File: src/rtl/sfft_frame_reader_if.sv
// rtl/sfft_frame_reader_if.sv - bin stream bus from the frame reader to the fingerprinting logic
interface sfft_frame_reader_if #(
    parameter int WIDTH = 16,
    parameter int IDX_W = 4
);
    logic [WIDTH-1:0] bin_data;
    logic [IDX_W-1:0] bin_index;
    logic             bin_valid;
    logic             bin_ready;
    logic             bin_last;

    modport master (
        output bin_data,
        output bin_index,
        output bin_valid,
        output bin_last,
        input  bin_ready
    );

    modport slave (
        input  bin_data,
        input  bin_index,
        input  bin_valid,
        input  bin_last,
        output bin_ready
    );
endinterface

File: src/rtl/sfft_frame_reader.sv
// rtl/sfft_frame_reader.sv - captures an SFFT frame and streams |bin| values; peak tracking under SFFT_READER_PEAK_EN
module sfft_frame_reader #(
    parameter int NFFT   = 16,
    parameter int N_BINS = NFFT / 2,
    parameter int WIDTH  = 16,
    parameter int IDX_W  = $clog2(NFFT),
    parameter int OVR_W  = 8
) (
    input  logic                    clk,
    input  logic                    reset,
    input  logic signed [WIDTH-1:0] SFFT_In [NFFT],
    input  logic                    InputValid,
    sfft_frame_reader_if.master     bin,
    output logic                    busy,
    output logic [OVR_W-1:0]        overrun_count,
    output logic [WIDTH-1:0]        peak_mag,
    output logic [IDX_W-1:0]        peak_idx,
    output logic                    peak_valid
);
    localparam logic [0:0] IDLE   = 1'b0;
    localparam logic [0:0] STREAM = 1'b1;
    localparam logic [IDX_W-1:0] LAST_IDX = IDX_W'(N_BINS - 1);

    logic [0:0]              state;
    logic [IDX_W-1:0]        rdIdx;
    logic signed [WIDTH-1:0] buffer [1 << IDX_W];
    logic [WIDTH-1:0]        absVal;
    logic                    xfer;
    logic                    lastXfer;
    logic                    capture;
    logic                    unusedHi;

    function automatic logic [WIDTH-1:0] absSat(input logic signed [WIDTH-1:0] x);
        if (!x[WIDTH-1])
            return $unsigned(x);
        else if (x == {1'b1, {(WIDTH-1){1'b0}}})
            return {1'b0, {(WIDTH-1){1'b1}}};
        else
            return $unsigned(-x);
    endfunction

    assign absVal   = absSat(buffer[rdIdx]);
    assign xfer     = bin.bin_valid & bin.bin_ready;
    assign lastXfer = xfer && (rdIdx == LAST_IDX);
    // A frame landing on the last-bin transfer is taken, not dropped.
    assign capture  = InputValid && ((state == IDLE) || lastXfer);

    assign busy          = (state == STREAM);
    assign bin.bin_valid = (state == STREAM);
    assign bin.bin_last  = (state == STREAM) && (rdIdx == LAST_IDX);
    assign bin.bin_index = rdIdx;
    assign bin.bin_data  = (state == STREAM) ? absVal : '0;

    always_comb begin
        unusedHi = 1'b0;
        for (int i = N_BINS; i < NFFT; i++)
            unusedHi = unusedHi ^ (^SFFT_In[i]);
    end

    always_ff @(posedge clk) begin
        if (capture)
            for (int i = 0; i < N_BINS; i++)
                buffer[i] <= SFFT_In[i];
    end

    always_ff @(posedge clk or negedge reset) begin
        if (!reset) begin
            state <= IDLE;
            rdIdx <= '0;
        end else begin
            case (state)
                IDLE: begin
                    if (InputValid) begin
                        state <= STREAM;
                        rdIdx <= '0;
                    end
                end
                default: begin
                    if (lastXfer) begin
                        state <= InputValid ? STREAM : IDLE;
                        rdIdx <= '0;
                    end else if (xfer) begin
                        rdIdx <= rdIdx + 1'b1;
                    end
                end
            endcase
        end
    end

    always_ff @(posedge clk or negedge reset) begin
        if (!reset)
            overrun_count <= '0;
        else if (InputValid && (state == STREAM) && !lastXfer && (overrun_count != '1))
            overrun_count <= overrun_count + 1'b1;
    end

`ifdef SFFT_READER_PEAK_EN
    logic [WIDTH-1:0] runMax;
    logic [IDX_W-1:0] runIdx;
    logic             newMax;

    // Strict compare keeps the lowest index on ties; bin 0 always seeds.
    assign newMax = (rdIdx == '0) || (absVal > runMax);

    always_ff @(posedge clk or negedge reset) begin
        if (!reset) begin
            runMax     <= '0;
            runIdx     <= '0;
            peak_mag   <= '0;
            peak_idx   <= '0;
            peak_valid <= 1'b0;
        end else begin
            peak_valid <= lastXfer;
            if (xfer && newMax) begin
                runMax <= absVal;
                runIdx <= rdIdx;
            end
            if (lastXfer) begin
                peak_mag <= newMax ? absVal : runMax;
                peak_idx <= newMax ? rdIdx : runIdx;
            end
        end
    end
`else
    assign peak_mag   = '0;
    assign peak_idx   = '0;
    assign peak_valid = 1'b0;
`endif

endmodule

File: src/flat_wrapper.sv
// flat-port wrapper written by rule: the top's interface ports become plain ports
module sfft_frame_reader_flat 
#(
    parameter int NFFT   = 16,
    parameter int N_BINS = NFFT / 2,
    parameter int WIDTH  = 16,
    parameter int IDX_W  = $clog2(NFFT),
    parameter int OVR_W  = 8
)
  (clk, reset, SFFT_In, InputValid, busy, overrun_count, peak_mag, peak_idx, peak_valid, bin_bin_data, bin_bin_index, bin_bin_valid, bin_bin_last, bin_bin_ready);
  sfft_frame_reader_if #(.WIDTH(WIDTH), .IDX_W(IDX_W)) bin_i ();
  input  logic clk;
  input  logic reset;
  input  logic signed [WIDTH-1:0] SFFT_In[NFFT];
  input  logic InputValid;
  output logic busy;
  output logic [OVR_W-1:0] overrun_count;
  output logic [WIDTH-1:0] peak_mag;
  output logic [IDX_W-1:0] peak_idx;
  output logic peak_valid;
  output wire logic [$bits(bin_i.bin_data)-1:0] bin_bin_data;
  output wire logic [$bits(bin_i.bin_index)-1:0] bin_bin_index;
  output wire logic [$bits(bin_i.bin_valid)-1:0] bin_bin_valid;
  output wire logic [$bits(bin_i.bin_last)-1:0] bin_bin_last;
  input wire logic [$bits(bin_i.bin_ready)-1:0] bin_bin_ready;
  assign bin_bin_data = bin_i.bin_data;
  assign bin_bin_index = bin_i.bin_index;
  assign bin_bin_valid = bin_i.bin_valid;
  assign bin_bin_last = bin_i.bin_last;
  assign bin_i.bin_ready = bin_bin_ready;
  sfft_frame_reader #(.NFFT(NFFT), .N_BINS(N_BINS), .WIDTH(WIDTH), .IDX_W(IDX_W), .OVR_W(OVR_W)) u_core (.clk(clk), .reset(reset), .SFFT_In(SFFT_In), .InputValid(InputValid), .bin(bin_i), .busy(busy), .overrun_count(overrun_count), .peak_mag(peak_mag), .peak_idx(peak_idx), .peak_valid(peak_valid));
endmodule
File: config.mk
export PLATFORM = asap7
export DESIGN_NAME = sfft_frame_reader_flat
export DESIGN_NICKNAME = d
export VERILOG_FILES = /design/src/rtl/sfft_frame_reader_if.sv /design/src/rtl/sfft_frame_reader.sv /design/src/flat_wrapper.sv
export SDC_FILE = /design/constraint.sdc
export NUM_CORES = 1
export LEC_CHECK = 0
export BUFFER_PORTS_ARGS = -buffer_cell BUFx3_ASAP7_75t_R
export CAP_MARGIN = 25
export CELL_PAD_IN_SITES_DETAIL_PLACEMENT = 0
export CELL_PAD_IN_SITES_GLOBAL_PLACEMENT = 1
export CORE_ASPECT_RATIO = 1.2
export CORE_MARGIN = 1
export CORE_UTILIZATION = 38
export CORNER = TC
export DETAILED_ROUTE_END_ITERATION = 12
export GPL_ROUTABILITY_DRIVEN = 0
export HOLD_SLACK_MARGIN = 12.0
export PLACE_DENSITY = 0.8
export SLEW_MARGIN = 20
export SYNTH_ARGS = -nofsm -noshare
export SYNTH_HDL_FRONTEND = slang
export SYNTH_SLANG_ARGS = --single-unit
File: constraint.sdc
# times in ps, capacitances in fF
create_clock -name clk -period 530 [get_ports clk]
set_input_delay 53 -clock clk [delete_from_list [all_inputs] [get_ports clk]]
set_output_delay 53 -clock clk [all_outputs]
set_load 5 [all_outputs]
* Word-level counts from Yosys, hierarchy flattened
Memories as Yosys holds them, arrays and structs flattened.
Index checks and enable logic that the tools add are counted.
** Cells by class
- $add $sub $neg :: 3
- Equality and inequality tests :: 4
- Mux-type cells :: 12
- Bitwise logic cells :: 2
- Reduce and logical (&&, ||, !) cells :: 10
** Operator list (count)
- two-way mux 16 bit :: 3
- equality test 16 bit, second input constant :: 1
- two-way mux 4 bit :: 4
- negator 16 bit :: 1
- adder 8 x 1 -> 8 bit, second input constant :: 1
- != test 8 bit, second input constant :: 1
- logical AND 1 bit :: 6
- two-way mux 1 bit :: 5
- adder 4 x 1 -> 4 bit, second input constant :: 1
- equality test 4 x 3 -> 1 bit, second input constant :: 1
- != test 3 bit, second input constant :: 1
- AND reduction 2 bit :: 1
- nonzero test 2 bit :: 1
- AND 1 bit :: 1
- logical NOT 1 bit :: 1
- logical OR 1 bit :: 1
- inverter 1 bit :: 1
** Word-level totals
- Register bits :: 13
- RAM bits :: 256
- Input port bits :: 260
- Output and inout bits :: 52
- Logic and storage cells :: 35
- Memories :: 1
** Memory list
- u_core.buffer :: depth 16, width 16, rd ports 1, clocked after Yosys merged registers in 0, write ports 8, RTL line sfft_frame_reader.sv:26 : logic signed [WIDTH-1:0] buffer [1 << IDX_W];

* Logic depth before layout (Yosys ltp)
Gate-level depths: netlist (run 1).
- Depth after elaboration :: 6
- Gate-level depth with buffers :: 11
- Gate-level depth less buffers :: 8

* Worst setup path before layout (run 1)
No wires, ideal clock.
- Path type :: reg2out
- Start :: register u_core.rdIdx[1] (netlist: u_core.bin.bin_index[1])
- End :: output port bin_bin_data[14]
- Data arrival time :: 394.9 ps
- Required time :: 477.0 ps
- Path slack :: 82.1 ps
- Cell stages (with the launch flop) :: 10
- Buffers on the path :: 1
- Path through :: DFFASRHQNx1 > INVx1 > AND2x2 > BUFx2 > AOI22x1 > AND3x2 > OR5x1 > OR4x2 > OA211x2 > AOI211x1
** Between the ends
- Longest elaborated chain between the ends :: 5
- Elaborated cells between the ends (all ways) :: 6
- Classes of those cells :: add/sub (1); eq/ne (1); mux (3); memory (1)
** Ends and longest elaborated chain
- start, declared :: RTL line sfft_frame_reader.sv:25 : logic [IDX_W-1:0] rdIdx;
- start signal, assigned :: RTL line sfft_frame_reader.sv:83 : rdIdx <= rdIdx + 1'b1;
- memory read (16 x 16 bit) *
- negator 16 bit or equality test 16 bit (tied branches) :: RTL line sfft_frame_reader.sv:39, sfft_frame_reader.sv:36
- two-way mux 16 bit :: RTL line sfft_frame_reader.sv:36 : else if (x == {1'b1, {(WIDTH-1){1'b0}}})
- two-way mux 16 bit * :: RTL line sfft_frame_reader.sv:34 : if (!x[WIDTH-1])
- two-way mux 16 bit * :: RTL line sfft_frame_reader.sv:52 : assign bin.bin_data = (state == STREAM) ? absVal : '0;
- end, declared :: RTL line flat_wrapper.sv:21 : output wire logic [$bits(bin_i.bin_data)-1:0] bin_bin_data;
Every way passes the cells marked *; elsewhere a longest branch is shown, timed or not.

* Worst setup path after layout (run 1)
- Start :: register u_core.rdIdx[0] (netlist: u_core.bin.bin_index[0])
- End :: output port bin_bin_data[13]
The elaborated chain is that of the path after synthesis.

==> metrics, run 1 <==
Layout area overhead 38.24%; # H-tree levels 4; hold slack 16.45 ps; CTS tree done; # fillers 1368; highest clock rate 1770 MHz; Setup TNS -439.6 ps; largest net degree at the start of global routing 84; CP required roughly 480 ps; crit path launch u_core.bin.bin_index[0]$_DFFE_PN0P_; Crit. End Element primary output; failing checks negative setup slack; grt M2 use 0.1864; R2R cell count 8; IO Pins ~310; Slew @ Worst Pin between 200 and 250 ps; max_cap viols 0; first-pass GRT wire length between 3 and 4 mm; Yosys cell types 40; PD cells 17580 mW/mm2; register area between 40 and 50 um2; Post-Syn Area per Cell about 0.13 um2; flop2flop setup slack approximately 110 ps; GRT Residual Overflow 0; fin. max-slew vios 0; DIE WIDTH roughly 17 um; I/O Buffers ~160; DR pass1 iterations 3; Tcrit/Tclk final 1.066; maximum vdd drop between 10 and 15 mV; wirelength, routed 2.474 mm; CTS root buffer BUFx4; final worst slack -35.06 ps; Final setup viols 15; Post-route DRC 0; ANT cells 0; top_reg_cell synth DFFHQNx1; fin cells 1344; Yosys top cell area share 0.3630; Post-Syn Area 102.8 um2; synthesized netlist cell count 797; vias in the first global route ~7.8k; Worst Clk Skew around 5.7 ps; M4 GRT Util 0.03210; CTS Buf Count 17; nets@finish 1459; gr usage total 0.08783; placed cell count roughly 1.1k; drt wl/cell about 1.8 um; Yosys top cell by area DFFHQNx1; DIE HEIGHT 20.02 um; leakage ~0.12 uW; Min-Delay Path Class input port to flip-flop; CTS Sinks approximately 140; dpl ws roughly 37 ps; Synth area leaders DFFHQNx1 36%, AO21x1 14%, NOR2x1 9.1%; Synth Register Bits 141; Power Total 2499 uW; synth warn 9; layout cell share with drive strength beyond 1 0.4934; leading cell type in the layout, fill and taps excluded BUFx2; status complete, but fails checks; crit-path max FO 30; Via density 6.092; detailed placement HPWL between 1.5 and 2 mm; Rows 66; multi-input logic area roughly 52 um2; busiest layer in global routing M2; Iter 0 DRT Violations 179; unrepaired setup endpoints after global routing yes; Die Area between 300 and 400 um2; Post-DRT Antenna Nets 0; worst r2r src u_core.bin.bin_index[0]$_DFFE_PN0P_; worst-skew pair later-pin latency approximately 85 ps; grt M3 use 0.1768; CTS Buffer Depth 2; reg-to-reg endpoint u_core.buffer[0][0]$_DFFE_PP_; critical path type flip-flop to primary output; most frequent cells in the layout 243 x BUFx2, 169 x BUFx3, 166 x AO21x1; post-layout min period 565.1 ps; clk slew on worst S/H paths ~16 ps; async set-reset flop share out of synthesis 0.09220; via count 8187; Slew headroom 0.3602; starting density of the core 0.3857; CORE AREA around 270 um2; Hold Fails Final Rpt 0; crit path DAT approximately 500 ps; Worst setup SP type flip-flop; sequential area share after synthesis 0.4109; crit path capture bin_bin_data[13]
## worst max-delay path, stage by stage, from the launching register on
cell and delay (ps):
DFFASRHQNx1 73, BUFx6f 33, INVx8 16, AO211x2 41, AO32x1 35, OAI22x1 17, OR5x1 54, OR4x2 55
OA21x2 30, OA211x2 32, BUFx4f 23
## per-layer routing
metal  routed length [um]  vias to the layer above
M1                      -                     3432
M2                    924                     4248
M3                   1201                      400
M4                    219                      107
M5                    129                        0
M6                      0                        0
M7                      0                        -
## per-stage QoR
| step | cell area [um2] | util |
|---|---|---|
| 2_1_floorplan | 104.3 | - |
| 5_1_grt | 142.1 | 0.5333 |
| 4_1_cts | 139.6 | 0.5239 |
| 3_3_place_gp | 117.5 | 0.4408 |
| 3_5_place_dp | 117.5 | 0.4408 |
| 6_report | 142.1 | 0.5333 |
## Yosys cell counts (2+ instances only)
master and instances:
AO21x1 166, DFFHQNx1 128, NOR2x1 107, BUFx2 66, AND2x2 53, INVx1 41
NAND2x1 37, AND3x1 30, OA211x2 25, OR3x1 22, OA21x2 19, XNOR2x2 15
DFFASRHQNx1 13, BUFx3 9, AO211x2 8, AOI22x1 8, OR2x2 6, AO32x1 5
AOI21x1 5, AOI211x1 4, OAI21x1 3, AO22x1 2, AOI221x1 2, BUFx12f 2
NAND3x1 2, OA31x2 2, OAI22x1 2, OR4x1 2, OR5x1 2
## cell families (layout without fill, tap and decap cells)
group,Yosys count,in the layout,share of synthesized area
xor gates and xnor gates,16,16,0.02496
other,2,35,0.0008508
and+or+nand+nor,265,265,0.2290
DFF,141,141,0.4109
buffers and inverters,122,504,0.08111
AOI/OAI and AO/OA,251,251,0.2531
## final cells by class
| class | instances | area share |
|---|---|---|
| inverters | 43 | 0.01405 |
| repair buffers | 429 | 0.2463 |
| multi-input cells | 532 | 0.3670 |
| flip-flops and latches | 141 | 0.2973 |
| well taps | 132 | 0.02708 |
| tie cells | 35 | 0.01077 |
| clock buffers | 25 | 0.03323 |
| clock inverters | 7 | 0.004308 |
## power breakdown
group	leakage, uW	internal, uW	switching [uW]
Clock	0.00762	187	127
Sequential	0.0318	607	110
Combinational	0.0795	773	694
Total	0.119	1570	932
## worst min path at each step
stage | depth (start not counted) | startpoint | endpoint | slack [ps]
global route | 4 | SFFT_In[168] | u_core.buffer[5][8]$_DFFE_PP_ | 12
finish | 4 | SFFT_In[168] | u_core.buffer[5][8]$_DFFE_PP_ | 16
global placement | 1 | reset | u_core.overrun_count[5]$_DFFE_PN0P_ | 54
CTS | 3 | SFFT_In[140] | u_core.buffer[7][12]$_DFFE_PP_ | -0.9
detailed placement | 1 | reset | u_core.overrun_count[6]$_DFFE_PN0P_ | 54
floorplan | 0 | reset | u_core.bin.bin_index[0]$_DFFE_PN0P_ | 32
## state kept, by name, indices dropped and copies added (netlist names)
| name | count |
|---|---|
| u_core.overrun_count | 8 |
| u_core.bin.bin_index | 4 |
| u_core.bin.bin_valid | 1 |
| u_core.buffer | 128 |
## what timing repair did
item                                    in CTS  in global routing
endpoints found under the setup margin      15                 15
gates resized for setup                      7                 19
hold endpoints to repair                   141                 20
cloned                                       1                  1
hold buffers                               220                 20
setup buffers                                5                  5
pin swaps                                    3                 10
(Power assumes the default switching activity.)
==> inputs of run 2 (changes only) <==
--- a/config.mk
+++ b/config.mk
@@ -7,16 +7,14 @@
 export LEC_CHECK = 0
 export BUFFER_PORTS_ARGS = -buffer_cell BUFx3_ASAP7_75t_R
 export CAP_MARGIN = 25
-export CELL_PAD_IN_SITES_DETAIL_PLACEMENT = 0
-export CELL_PAD_IN_SITES_GLOBAL_PLACEMENT = 1
 export CORE_ASPECT_RATIO = 1.2
 export CORE_MARGIN = 1
-export CORE_UTILIZATION = 38
+export CORE_UTILIZATION = 51
 export CORNER = TC
 export DETAILED_ROUTE_END_ITERATION = 12
 export GPL_ROUTABILITY_DRIVEN = 0
 export HOLD_SLACK_MARGIN = 12.0
-export PLACE_DENSITY = 0.8
+export PLACE_DENSITY = 0.81
 export SLEW_MARGIN = 20
 export SYNTH_ARGS = -nofsm -noshare
 export SYNTH_HDL_FRONTEND = slang
==> run 2 against run 1 <==
  * Clock-buffer cell count rose by 1
  * Fmax rose by 1.7%
  * Hold slack got worse by 0.61 ps
  * Non-clock buffer count fell by 2
  * Largest power group unchanged
  * Clock power rose by 21%
  * Flip-flop and latch count did not move
  * The run still ends with negative setup slack unresolved
==> metrics, run 2 (synthesized netlist as in run 1, its figures left out) <==
crit path DAT roughly 500 ps; drt wl/cell between 1.5 and 2 um; CP cell instances BUFx6f > BUFx12f > AND2x2 > AO211x2 > AO32x1 > OAI22x1 > OR5x1 > OR4x2 > OA21x2 > OA211x2 > BUFx6f; detailed placement HPWL 1.636 mm; ANT cells 0; # H-tree levels 4; CTS Buf Count 17; Worst Clk Skew 5.132 ps; leakage about 0.12 uW; CTS root buffer BUFx4; Slew @ Worst Pin about 150 ps; Via density between 6 and 7; Routed M3 length about 1.4 mm; register area 42.25 um2; unrepaired setup endpoints after global routing yes; layout cell share with drive strength beyond 1 0.4938; leading cell type in the layout, fill and taps excluded BUFx2; Rows 57; starting density of the core 0.5177; crit-path max cell delay about 70 ps; most frequent cells in the layout 238 x BUFx2, 168 x BUFx3, 166 x AO21x1; nets@finish 1458; max FFs per register between 100 and 150; M4 wire length 253 um; Worst setup SP type flip-flop; DR pass1 iterations 4; via count ~8.6k; Hold Fails Final Rpt 0; GRT Residual Overflow 0; PD cells 18140 mW/mm2; gr usage total 0.1184; DRT M2 WL roughly 860 um; Min-Delay Path Class input port to async pin; Post-route DRC 0; Final setup viols 15; CTS tree done; most frequent CP cell BUFx6f; IO Pins approximately 310; Setup TNS -317.7 ps; slowest CP cell DFFASRHQNx1; failing checks negative setup slack; DIE HEIGHT around 18 um; hold slack around 16 ps; crit path buf inv count 3; vias in the first global route roughly 8.3k; flop2flop setup slack about 96 ps; highest clock rate ~1800 MHz; Power Total 2600 uW; final worst slack -25.74 ps; CP required about 480 ps; cell area after layout about 140 um2; critical path type flip-flop to primary output; register name with the most flops u_core.buffer; Tcrit/Tclk final 1.049; DIE WIDTH approximately 15 um; status complete, but fails checks; post-layout min period 555.7 ps; first-pass GRT wire length between 3 and 4 mm; wirelength, routed 2.593 mm; largest net degree at the start of global routing between 70 and 80; Iter 0 DRT Violations roughly 230; worst-skew pair later-pin latency about 84 ps; CORE AREA 198.6 um2; CTS Buffer Depth 2; clk slew on worst S/H paths 15 ps; Slew headroom 0.5248; Post-DRT Antenna Nets 0; multi-input logic area approximately 52 um2; max_cap viols 0; Crit. End Element primary output; I/O Buffers approximately 160; CTS Sinks ~140; placed instance area 116.9 um2; Die Area about 260 um2; # fillers ~910; crit-path max FO 6; fin. max-slew vios 0; maximum vdd drop 7.253 mV; Util after Layout 0.7217; Layout area overhead 39.42%; crit-path leading delay family compound AO/OA/AOI/OAI gates
[run 2: path summary, 6_finish.rpt]
kind,to,depth (start not counted),from
worst max-delay path,bin_bin_data[13],11,u_core.bin.bin_index[0]$_DFFE_PN0P_
worst min-delay path,u_core.overrun_count[5]$_DFFE_PN0P_,4,reset
worst max register to register,u_core.buffer[4][4]$_DFFE_PP_,9,u_core.bin.bin_index[0]$_DFFE_PN0P_
worst min register to register,u_core.overrun_count[7]$_DFFE_PN0P_,1,u_core.overrun_count[7]$_DFFE_PN0P_
max in group asynchronous,u_core.bin.bin_index[2]$_DFFE_PN0P_,4,reset
min in group clk,u_core.buffer[7][10]$_DFFE_PP_,4,SFFT_In[138]
[run 2: stage by stage]
| stage | setup slack, ps | std cells |
|---|---|---|
| 2_1_floorplan | 82.10 | 830 |
| 3_3_place_gp | 37.86 | 1042 |
| 3_5_place_dp | 30.86 | 1042 |
| 4_1_cts | -20.88 | 1299 |
| 5_1_grt | -36.90 | 1325 |
| 6_report | -25.74 | 1325 |
[run 2: what timing repair did]
item	CTS	global route
gates cloned	2	2
setup buffers	6	3
gates resized for setup	23	9
setup endpoints to repair	15	15
hold endpoints to repair	141	21
hold buffers	217	21
pin swaps	5	6
[run 2: worst min-delay path, stage by stage]
cell	delay [ps]
BUFx2	13
BUFx2	16
BUFx3	14
BUFx2	35
[run 2: metal layers]
| metal | track usage | share of wire |
|---|---|---|
| M7 | 0 | 0 |
| M6 | 0 | 0 |
| M5 | 0.04050 | 0.051 |
| M4 | 0.03298 | 0.098 |
| M3 | 0.2611 | 0.52 |
| M2 | 0.2398 | 0.33 |
[run 2: final cells by class]
class,count,area share
Timing Repair inverter,1,0.0006103
Inverter,43,0.01393
Tap cell,114,0.02319
Clock inverter,6,0.005289
Multi-Input combinational cell,532,0.3652
Clock buffer,26,0.04221
Sequential cell,141,0.2948
Tie cell,35,0.01068
Timing Repair Buffer,427,0.2441
[run 2: power by group]
| part | switching [uW] | internal (uW) | total (uW) |
|---|---|---|---|
| sequential | 115 | 606 | 721 |
| combinational | 709 | 787 | 1500 |
| clock | 135 | 248 | 382 |
==> inputs of run 3 (changes only) <==
--- a/config.mk
+++ b/config.mk
@@ -5,16 +5,16 @@
 export SDC_FILE = /design/constraint.sdc
 export NUM_CORES = 1
 export LEC_CHECK = 0
-export BUFFER_PORTS_ARGS = -buffer_cell BUFx3_ASAP7_75t_R
 export CAP_MARGIN = 25
 export CORE_ASPECT_RATIO = 1.2
 export CORE_MARGIN = 1
-export CORE_UTILIZATION = 51
+export CORE_UTILIZATION = 63
 export CORNER = TC
 export DETAILED_ROUTE_END_ITERATION = 12
+export DONT_BUFFER_PORTS = 1
 export GPL_ROUTABILITY_DRIVEN = 0
 export HOLD_SLACK_MARGIN = 12.0
-export PLACE_DENSITY = 0.81
+export PLACE_DENSITY = 0.79
 export SLEW_MARGIN = 20
 export SYNTH_ARGS = -nofsm -noshare
 export SYNTH_HDL_FRONTEND = slang
==> run 3 against run 2 <==
  * The flow still finishes with violations (negative setup slack)
  * Utilization increased by 16 points
  * Routed wire length increased by 14%
  * Hold slack got worse by 0.47 ps
  * Worst setup slack improved by 1.7 ps
  * Clock skew decreased by 0.13 ps
  * Clock-buffer cell count decreased by 8
  * Total power increased by 1.4%
  * Sequential power increased by 0.8%
  * First-iteration DRC count increased by 28%
  * Cell area decreased by 1.9%
  * Critical endpoint is now bin_bin_data[11]
==> metrics, run 3 (synthesized netlist as in run 1, its figures left out) <==
status complete, but fails checks; Iter 0 DRT Violations slightly below 300; Power Total 2635 uW; gr usage total 0.1349; Psw approximately 1000 uW; DIE WIDTH roughly 14 um; wirelength, routed between 2 and 3 mm; crit path DAT approximately 500 ps; highest clock rate 1805 MHz; DR pass1 iterations 4; failing checks negative setup slack; R2R cell count 11; detailed placement HPWL ~1.6 mm; IO Pins 312; DIE HEIGHT around 16 um; placed cell count roughly 870; CTS tree done; Via density 6.990; flop2flop setup slack between 40 and 50 ps; max_cap viols 0; reg-to-reg endpoint u_core.buffer[1][5]$_DFFE_PP_; post-layout min period between 500 and 600 ps; vias in the first global route roughly 7.4k; drt wl/cell 2.270 um; leading cell type in the layout, fill and taps excluded BUFx2; GRT Residual Overflow 0; Hold Fails Final Rpt 0; crit path buf inv count 4; most frequent cells in the layout 379 x BUFx2, 166 x AO21x1, 128 x DFFHQNx1; # H-tree levels 4; unrepaired setup endpoints after global routing yes; CTS Buffer Depth 2; Tcrit/Tclk final 1.045; worst-skew pair later-pin latency 85 ps; Worst Clk Skew between 5 and 6 ps; Final setup viols 15; clk slew on worst S/H paths 17 ps; dpl ws 27.32 ps; Critical Path Stages 11; via count slightly above 9k; register name with the most flops u_core.buffer; Post-DRT Antenna Nets 0; Slew @ Worst Pin around 220 ps; Sw Ratio 0.3954; busiest layer in global routing M3; grt M2 use 0.2701; CP cell instances BUFx6f > BUFx12f > INVx8 > AO211x2 > AO32x1 > OAI22x1 > OR5x1 > OR4x2 > BUFx3 > NOR2x2 > OA31x2; CTS Sinks ~140; crit-path max cell delay 61 ps; maximum vdd drop just over 6 mV; CORE AREA between 150 and 200 um2; critical path type flip-flop to primary output; clock power share 0.125; Flop pwr share 0.276; largest net degree at the start of global routing 131; Min-Delay Path Class input port to async pin; max FFs per register 128; Worst setup SP type flip-flop; layout cell share with drive strength beyond 1 0.4921; M4 GRT Util 0.05738; cell internal pwr approximately 1600 uW; ANT cells 0; worst r2r src u_core.bin.bin_index[0]$_DFFE_PN0P_; final worst slack -24.04 ps; PD cells roughly 19000 mW/mm2; Post-route DRC 0; Rows 51; I/O Buffers 0; nets@finish roughly 1.5k; Crit. End Element primary output; first-pass GRT wire length between 3 and 4 mm; power share of the combinational group 0.599; hold slack ~15 ps; fin. max-slew vios 0; starting density of the core 0.6431; CTS root buffer BUFx4; crit-path leading delay family compound AO/OA/AOI/OAI gates; leakage 0.1168 uW; Layout area overhead 36.81%; Die Area around 220 um2; CTS Buf Count 17; CP required approximately 480 ps; fin cells about 1.3k; crit-path max FO 15; Slew headroom 0.2985; grt M3 use 0.2755; slowest CP cell DFFASRHQNx1
==> run 3: cell count changes in the layout (fill, tap and decap cells not counted), moves of 4 or more <==
cell     change
BUFx3      -147
BUFx2      +141
BUFx4f      -12
BUFx10       -4
BUFx12f      +5
==> run 3: worst max path at each step <==
stage                             to                                 from  slack, ps
CTS                 bin_bin_data[14]  u_core.bin.bin_index[0]$_DFFE_PN0P_        -13
global route        bin_bin_data[11]  u_core.bin.bin_index[0]$_DFFE_PN0P_        -33
detailed placement  bin_bin_data[14]  u_core.bin.bin_index[0]$_DFFE_PN0P_         27
global placement    bin_bin_data[14]  u_core.bin.bin_index[0]$_DFFE_PN0P_         30
finish              bin_bin_data[11]  u_core.bin.bin_index[0]$_DFFE_PN0P_        -24
floorplan           bin_bin_data[14]  u_core.bin.bin_index[1]$_DFFE_PN0P_         82
==> run 3: what timing repair did <==
item / in CTS / in global routing
gates resized for setup: 18 / 12
setup buffers: 14 / 4
gates cloned: 5 / 3
hold buffers: 186 / 193
endpoints found under the setup margin: 15 / 15
pin swaps: 13 / 21
hold endpoints to repair: 147 / 134
==> run 3: power groups by stage <==
stage	logic (uW)	clock network, uW	registers, uW
2_1_floorplan	1150	0	714
3_3_place_gp	1230	0	727
3_5_place_dp	1240	0	730
4_1_cts	1450	327	717
5_1_grt	1620	337	734
6_report	1580	330	727
==> run 3: area by class of cell <==
class | count | area, um2
clock buffers | 18 | 3.805
clock inverters | 14 | 2.726
fillers | 572 | 19.20
inverters | 43 | 2.027
multi-input cells | 533 | 52.43
flip-flops and latches | 141 | 42.25
well taps | 102 | 2.974
tie cells | 35 | 1.531
repair buffers | 418 | 32.83
repair inverters | 1 | 0.08748
==> run 3: metal layers <==
metal | vias to the layer above | routed length, um
M7 | - | 0
M1 | 3415 | -
M2 | 4712 | 865
M3 | 847 | 1560
M6 | 0 | 0
M4 | 148 | 382
M5 | 0 | 155
==> run 3: worst reg2reg max path, stage delays in order, from the launching register on <==
cell and delay [ps]:
DFFASRHQNx1 61, BUFx6f 29, BUFx12f 22, BUFx4 42
OR3x1 46, OR3x1 35, NAND2x1 16, BUFx3 43
NAND2x1 84, NAND2x1 47, OA21x2 29, BUFx2 19
==> run 3: stage by stage <==
stage | TNS (ps) | instance area (um2) | util
3_3_place_gp | 0 | 102.7 | 0.6425
5_1_grt | -375.5 | 140.7 | 0.8799
4_1_cts | -30.15 | 125.3 | 0.7839
6_report | -255.6 | 140.7 | 0.8799
2_1_floorplan | 0 | 104.3 | -
3_5_place_dp | 0 | 102.7 | 0.6425
